`config.mk`:
```
export PLATFORM = ihp-sg13g2
export DESIGN_NAME = wb_merge_arbiter
export DESIGN_NICKNAME = d
export VERILOG_FILES = /design/src/rtl/wb_merge_arbiter.sv
export SDC_FILE = /design/constraint.sdc
export NUM_CORES = 2
export LEC_CHECK = 0
export BUFFER_PORTS_ARGS = -buffer_cell sg13g2_buf_4
export CAP_MARGIN = 25
export CORE_MARGIN = 18
export CORE_UTILIZATION = 40
export CTS_BUF_LIST = sg13g2_buf_2 sg13g2_buf_4 sg13g2_buf_8
export DETAILED_ROUTE_END_ITERATION = 6
export PLACE_DENSITY = 0.62
export REMOVE_ABC_BUFFERS = 1
export SLEW_MARGIN = 10
export SYNTH_ARGS = -nofsm -noshare
export SYNTH_HDL_FRONTEND = slang
export SYNTH_SLANG_ARGS = --single-unit
export TNS_END_PERCENT = 10
```
`constraint.sdc`:
```
create_clock -name clk -period 4.8 [get_ports clk]
set_input_delay 0.48 -clock clk [delete_from_list [all_inputs] [get_ports clk]]
set_output_delay 0.48 -clock clk [all_outputs]
set_load 0.05 [all_outputs]
```
`src/rtl/wb_merge_arbiter.sv`:
```
// wb_merge_arbiter: buffered multi-port GPR writeback merger.
// Each of NCH producers feeds a DEPTH-entry FIFO. Up to NPORT FIFO heads
// retire per cycle, picked round-robin. A head that targets the same
// register as an earlier grant in the same cycle is skipped.
// Optional build macro WB_HAZARD_EN adds a per-register pending-write
// counter that drives the busy bitmap; without it busy is tied to zero.
module wb_merge_arbiter #(
  parameter int NCH    = 8,
  parameter int NPORT  = 2,
  parameter int DATA_W = 32,
  parameter int ADDR_W = 5,
  parameter int DEPTH  = 2
) (
  input  logic                           clk,
  input  logic                           rstn,
  input  logic                           interlock,
  input  logic [NCH-1:0]                 in_valid,
  output logic [NCH-1:0]                 in_ready,
  input  logic [NCH*ADDR_W-1:0]          in_rt,
  input  logic [NCH*DATA_W-1:0]          in_data,
  output logic [NPORT-1:0]               wr_en,
  output logic [NPORT*ADDR_W-1:0]        wr_addr,
  output logic [NPORT*DATA_W-1:0]        wr_data,
  output logic [$clog2(NCH*DEPTH+1)-1:0] pending,
  output logic [(2**ADDR_W)-1:0]         busy
);
  localparam int PEND_W = $clog2(NCH*DEPTH+1);
  localparam int CH_W   = (NCH > 1) ? $clog2(NCH) : 1;
  localparam int PTR_W  = $clog2(DEPTH);
  localparam int CNT_W  = $clog2(DEPTH+1);
  localparam int PORT_W = $clog2(NPORT+1);
  localparam int NREG   = 2**ADDR_W;

  // FIFO storage and state
  logic [ADDR_W-1:0] rt_mem_r    [NCH][DEPTH];
  logic [DATA_W-1:0] data_mem_r  [NCH][DEPTH];
  logic [PTR_W-1:0]  rd_ptr_r    [NCH];
  logic [PTR_W-1:0]  wr_ptr_r    [NCH];
  logic [CNT_W-1:0]  cnt_r       [NCH];
  logic [CNT_W-1:0]  cnt_nxt_s   [NCH];
  logic [NCH-1:0]    ready_r;
  logic [NCH-1:0]    push_s;
  logic [NCH-1:0]    pop_s;
  logic [ADDR_W-1:0] head_rt_s   [NCH];
  logic [DATA_W-1:0] head_data_s [NCH];

  // Arbitration
  logic [CH_W-1:0]   rr_r;
  logic [CH_W-1:0]   rr_nxt_s;
  logic [CH_W:0]     arb_pos_s;
  logic [CH_W:0]     arb_nxt_s;
  logic [CH_W-1:0]   arb_idx_s;
  logic              arb_clash_s;
  logic [PORT_W-1:0] n_grant_s;
  logic [ADDR_W-1:0] port_rt_s   [NPORT];
  logic [DATA_W-1:0] port_data_s [NPORT];

  // Output registers
  logic [PEND_W-1:0]       pending_r;
  logic [PEND_W-1:0]       pend_nxt_s;
  logic [NPORT-1:0]        wr_en_r;
  logic [NPORT*ADDR_W-1:0] wr_addr_r;
  logic [NPORT*DATA_W-1:0] wr_data_r;

  assign in_ready = ready_r;
  assign wr_en    = wr_en_r;
  assign wr_addr  = wr_addr_r;
  assign wr_data  = wr_data_r;
  assign pending  = pending_r;

  // Qualify enqueues (rt 0 completes the handshake but is dropped) and read FIFO heads
  always_comb begin
    for (int c = 0; c < NCH; c++) begin
      push_s[c]      = in_valid[c] & ready_r[c] & (in_rt[c*ADDR_W +: ADDR_W] != {ADDR_W{1'b0}});
      head_rt_s[c]   = rt_mem_r[c][rd_ptr_r[c]];
      head_data_s[c] = data_mem_r[c][rd_ptr_r[c]];
    end
  end

  // Round-robin scan from rr; grant heads to ports in order, skipping same-rt repeats
  always_comb begin
    pop_s       = {NCH{1'b0}};
    n_grant_s   = {PORT_W{1'b0}};
    rr_nxt_s    = rr_r;
    arb_pos_s   = {(CH_W+1){1'b0}};
    arb_nxt_s   = {(CH_W+1){1'b0}};
    arb_idx_s   = {CH_W{1'b0}};
    arb_clash_s = 1'b0;
    for (int p = 0; p < NPORT; p++) begin
      port_rt_s[p]   = {ADDR_W{1'b0}};
      port_data_s[p] = {DATA_W{1'b0}};
    end
    for (int k = 0; k < NCH; k++) begin
      arb_pos_s = {1'b0, rr_r} + (CH_W+1)'(k);
      if (arb_pos_s >= (CH_W+1)'(NCH)) begin
        arb_pos_s = arb_pos_s - (CH_W+1)'(NCH);
      end else begin
        arb_pos_s = arb_pos_s;
      end
      arb_idx_s = arb_pos_s[CH_W-1:0];
      arb_nxt_s = arb_pos_s + (CH_W+1)'(1);
      if (arb_nxt_s >= (CH_W+1)'(NCH)) begin
        arb_nxt_s = {(CH_W+1){1'b0}};
      end else begin
        arb_nxt_s = arb_nxt_s;
      end
      arb_clash_s = 1'b0;
      for (int p = 0; p < NPORT; p++) begin
        if ((PORT_W'(p) < n_grant_s) && (port_rt_s[p] == head_rt_s[arb_idx_s])) begin
          arb_clash_s = 1'b1;
        end else begin
          arb_clash_s = arb_clash_s;
        end
      end
      if (!interlock && (cnt_r[arb_idx_s] != {CNT_W{1'b0}}) &&
          (n_grant_s < PORT_W'(NPORT)) && !arb_clash_s) begin
        pop_s[arb_idx_s] = 1'b1;
        for (int p = 0; p < NPORT; p++) begin
          if (PORT_W'(p) == n_grant_s) begin
            port_rt_s[p]   = head_rt_s[arb_idx_s];
            port_data_s[p] = head_data_s[arb_idx_s];
          end else begin
            port_rt_s[p]   = port_rt_s[p];
            port_data_s[p] = port_data_s[p];
          end
        end
        n_grant_s = n_grant_s + PORT_W'(1);
        rr_nxt_s  = arb_nxt_s[CH_W-1:0];
      end else begin
        n_grant_s = n_grant_s;
      end
    end
  end

  // Next occupancy per channel and total buffered-entry count
  always_comb begin
    pend_nxt_s = pending_r;
    for (int c = 0; c < NCH; c++) begin
      cnt_nxt_s[c] = cnt_r[c] + CNT_W'(push_s[c]) - CNT_W'(pop_s[c]);
      pend_nxt_s   = pend_nxt_s + PEND_W'(push_s[c]) - PEND_W'(pop_s[c]);
    end
  end

  // FIFO payload storage; slot contents are ignored while the slot is empty
  always_ff @(posedge clk) begin
    for (int c = 0; c < NCH; c++) begin
      if (push_s[c]) begin
        rt_mem_r[c][wr_ptr_r[c]]   <= in_rt[c*ADDR_W +: ADDR_W];
        data_mem_r[c][wr_ptr_r[c]] <= in_data[c*DATA_W +: DATA_W];
      end
    end
  end

  // FIFO pointers, occupancy and registered ready (full stays not-ready even while popping)
  always_ff @(posedge clk) begin
    if (!rstn) begin
      for (int c = 0; c < NCH; c++) begin
        cnt_r[c]    <= {CNT_W{1'b0}};
        rd_ptr_r[c] <= {PTR_W{1'b0}};
        wr_ptr_r[c] <= {PTR_W{1'b0}};
      end
      ready_r <= {NCH{1'b0}};
    end else begin
      for (int c = 0; c < NCH; c++) begin
        cnt_r[c]   <= cnt_nxt_s[c];
        ready_r[c] <= (cnt_nxt_s[c] < CNT_W'(DEPTH));
        if (push_s[c]) begin
          wr_ptr_r[c] <= wr_ptr_r[c] + PTR_W'(1);
        end else begin
          wr_ptr_r[c] <= wr_ptr_r[c];
        end
        if (pop_s[c]) begin
          rd_ptr_r[c] <= rd_ptr_r[c] + PTR_W'(1);
        end else begin
          rd_ptr_r[c] <= rd_ptr_r[c];
        end
      end
    end
  end

  // Round-robin pointer, pending count and registered GPR write ports
  always_ff @(posedge clk) begin
    if (!rstn) begin
      rr_r      <= {CH_W{1'b0}};
      pending_r <= {PEND_W{1'b0}};
      wr_en_r   <= {NPORT{1'b0}};
      wr_addr_r <= {(NPORT*ADDR_W){1'b0}};
      wr_data_r <= {(NPORT*DATA_W){1'b0}};
    end else begin
      rr_r      <= rr_nxt_s;
      pending_r <= pend_nxt_s;
      for (int p = 0; p < NPORT; p++) begin
        if (PORT_W'(p) < n_grant_s) begin
          wr_en_r[p]                   <= 1'b1;
          wr_addr_r[p*ADDR_W +: ADDR_W] <= port_rt_s[p];
          wr_data_r[p*DATA_W +: DATA_W] <= port_data_s[p];
        end else begin
          wr_en_r[p] <= 1'b0;
        end
      end
    end
  end

`ifdef WB_HAZARD_EN
  logic [PEND_W-1:0] hz_cnt_r [NREG];
  logic [PEND_W-1:0] hz_nxt_s [NREG];
  logic [NREG-1:0]   busy_r;

  assign busy = busy_r;

  // Net per-register change: enqueues targeting r minus retirements of r
  always_comb begin
    for (int r = 0; r < NREG; r++) begin
      hz_nxt_s[r] = hz_cnt_r[r];
      for (int c = 0; c < NCH; c++) begin
        if (push_s[c] && (in_rt[c*ADDR_W +: ADDR_W] == ADDR_W'(r))) begin
          hz_nxt_s[r] = hz_nxt_s[r] + PEND_W'(1);
        end else begin
          hz_nxt_s[r] = hz_nxt_s[r];
        end
      end
      for (int p = 0; p < NPORT; p++) begin
        if ((PORT_W'(p) < n_grant_s) && (port_rt_s[p] == ADDR_W'(r))) begin
          hz_nxt_s[r] = hz_nxt_s[r] - PEND_W'(1);
        end else begin
          hz_nxt_s[r] = hz_nxt_s[r];
        end
      end
    end
  end

  // Per-register pending counters and the registered busy bitmap
  always_ff @(posedge clk) begin
    if (!rstn) begin
      for (int r = 0; r < NREG; r++) begin
        hz_cnt_r[r] <= {PEND_W{1'b0}};
      end
      busy_r <= {NREG{1'b0}};
    end else begin
      for (int r = 0; r < NREG; r++) begin
        hz_cnt_r[r] <= hz_nxt_s[r];
        busy_r[r]   <= (hz_nxt_s[r] != {PEND_W{1'b0}});
      end
    end
  end
`else
  assign busy = {NREG{1'b0}};
`endif

endmodule
```
==> results.toml <==
[timing]
tightest_slew_ns = 1.24
min_period_over_period = 1.10
fanout_violations = 1
skew_ns = 0.0245
slew_headroom = 0.506
setup_tns_ns = -1.31
setup_viol = 4
drv_slew = 0
fmaxAchievable_mhz = 189
layout_setup_ws_ns = -0.480
period_minus_slack_ns = 5.28
hold_violations = 0
grt_setup_unrepaired = "true"

[power]
p_leak_nw = 7530
power.density_nw_per_um2 = 362
vdd_drop_max_v = 0.0172
total_power_mw = 37.7

[yosys]
mappedNetlistArea_um2 = 86600
yosys_most_used_dff = "dfrbpq_1"
yosysWarnings = 1
syn_avg_cell_area_um2 = 19.2
synth_cell_types = 42
synth_cells = 4502
seq_area_frac_synth = 0.405
ys_ff_latch = 716

[critical_path]
cp.arrival_ns = 5.58
reg2reg_slack_ns = -0.48
max_stage_delay_ns = 0.28
worstPathMaxFanout = 6
r2r_end = "pending[4]"
slowest_stage = "a221oi_1"
reg2reg_from = "rd_ptr_r[4]"
worst-r2r-cell-count = 36
endpoint_kind = "flip-flop"
crit_required_ns = 5.10
criticalPathCategory = "reg2reg"
start_kind = "flip-flop"

[floorplanning]
die_y_um = 501
tap_cells = 0
design.die.area_um2 = 251000
rows = 122
fp.dieW_um = 501
core-area_um2 = 214000
num_io_pins = 428
start_util = 0.404

[clocking]
hold_buffers = 0
clock_latency_ns = 0.43
cts-root-buf = "buf_8"
clk_pin_slew_ns = 0.04
htree_levels = 4
clock_path_buffers = 3
cts_tree = "built"
cts_buffers = 109
cts_num_sinks = 716

[detailed_routing]
via_per_inst = 6.20
vias = 38700
drcViolationCount = 0
routed.top_layer = "Metal5"
wl_metal4_mm = 10.6
antenna_left = 0
drtIter0Drc = 2478
wirelength_mm = 243
wl_metal3_mm = 116
dr.pass1.iters = 5
wl_per_cell_um = 39.0
wl_metal2_mm = 116

[placed_design]
pre_cts_slack_ns = -0.525
dp_hpwl_mm = 201
gp_congestion = 0.560
numPortBuffers = 395

[global_routing]
antenna_found_initial = 2
grt_pass1_wl_mm = 341
grt_usage = 0.122
overflow = 0
grt_pass1_vias = 40000
grt_start_max_net_pins = 17

[min_path]
worstHoldStart = "in_data[186]"
holdPathEnd = "data_mem_r[1][90]"
holdPathStages = 2
hold_class = "in2reg"

[job]
drv_cap = 0

[cells_and_area]
syn_to_final_growth_pct = 20.2
fin_util = 0.486
num_antenna_cells = 0
fin_nets = 6535
drive_gt1_frac = 0.114

[run_status]
violations = "fanout limit, setup timing"
status = "finished with violations"
-- cells in the mapped netlist, drive strengths merged, types with 36 or more instances --
cell type | instances | area (um^2)
o21ai | 295 | 2680
inv | 88 | 483
mux4 | 46 | 1750
nand2 | 157 | 1150
nor2 | 163 | 1200
a22oi | 54 | 586
a21o | 39 | 499
dfrbpq | 716 | 35100
xnor2 | 81 | 1180
mux2 | 1652 | 30000
and2 | 79 | 717
buf | 532 | 4550
a21oi | 194 | 1770
a221oi | 143 | 2080
nand3 | 36 | 327
-- flip-flops by register name, indices dropped and copies added (netlist names) --
signal,flops
pending,5
cnt_r,16
wr_en,2
wr_ptr_r,8
wr_addr,10
in_ready,8
rt_mem_r,80
data_mem_r,512
rd_ptr_r,8
rr_r,3
wr_data,64
-- power by group --
part	switching [mW]	internal [mW]
clock network	1.61	1.77
registers	0.973	11.6
logic	11.3	10.4
-- per-layer routing --
layer   vias to the layer above  GRT usage
Metal1                    19600          -
Metal2                    17800      0.271
Metal3                     1182      0.214
Metal4                       30    0.00710
Metal5                        -          0
-- layout by cell type (no fill, tap or decap), drive strengths merged, types with 21 or more instances in the layout --
cell,count
nor2b,21
nor3,27
a22oi,54
inv,94
mux4,46
and2,79
tiehi,716
nor4,21
mux2,1652
nand2b,25
tielo,32
nand2,157
dfrbpq,716
a21oi,194
o21ai,295
a221oi,143
a21o,39
nor2,163
or2,34
xnor2,81
buf,1516
nand3,36
nand4,28
-- kinds of logic (layout without fill, tap and decap cells) --
kind of cell / after synthesis / in the layout / synth area share
AO/OA/AOI/OAI: 725 / 725 / 0.0879
XOR/XNOR: 93 / 93 / 0.0156
buffers and inverters: 620 / 1610 / 0.0581
flip-flops: 716 / 716 / 0.405
multiplexers: 1698 / 1698 / 0.367
other: 2 / 748 / 0.000168
AND/OR/NAND/NOR: 648 / 648 / 0.0665
-- per-stage QoR --
step / hold slack [ns] / std cells / cell area [um^2]
global placement: 0.275 / 6031 / 100000
finish: 0.247 / 6238 / 104000
CTS: 0.161 / 6202 / 104000
global route: 0.115 / 6238 / 104000
floorplan: 0.263 / 4716 / 87400
detailed placement: 0.287 / 6031 / 100000
-- timing repair --
action                                  CTS  global route
pin swaps                                37            55
setup buffers                            50            40
gates resized for setup                  41            31
endpoints found under the setup margin    4            11
-- area by class of cell --
class	count	area, um^2
multi-input combinational	3164	46600
timing repair buffer	1401	13700
clock inverter	6	47.2
fill	12300	110000
tie	748	5430
sequential	716	35100
clock buffer	115	2710
inverter	88	488
-- how the worst max path moves through the flow --
stage / end / startpoint / slack [ns] / cells after the start
after global routing: pending[4] / rd_ptr_r[6] / -0.78 / 46
final: pending[4] / rd_ptr_r[4] / -0.48 / 36
after global placement: pending[4] / rr_r[1] / -0.42 / 33
after detailed placement: pending[3] / rr_r[1] / -0.52 / 34
after CTS: pending[4] / rd_ptr_r[6] / -0.34 / 36
after floorplan: wr_data[32] / rr_r[0] / -8.69 / 19
-- worst max-delay path, delay by kind of cell (launching register included) --
kind / cells / cell delay (ns)
AOI/OAI and AO/OA: 11 / 1.52
xor gates and xnor gates: 1 / 0.12
buffers and inverters: 8 / 0.91
DFF: 1 / 0.19
muxes: 3 / 0.60
and+or+nand+nor: 13 / 1.78
No activity file was read; power rests on OpenSTA's default activity.
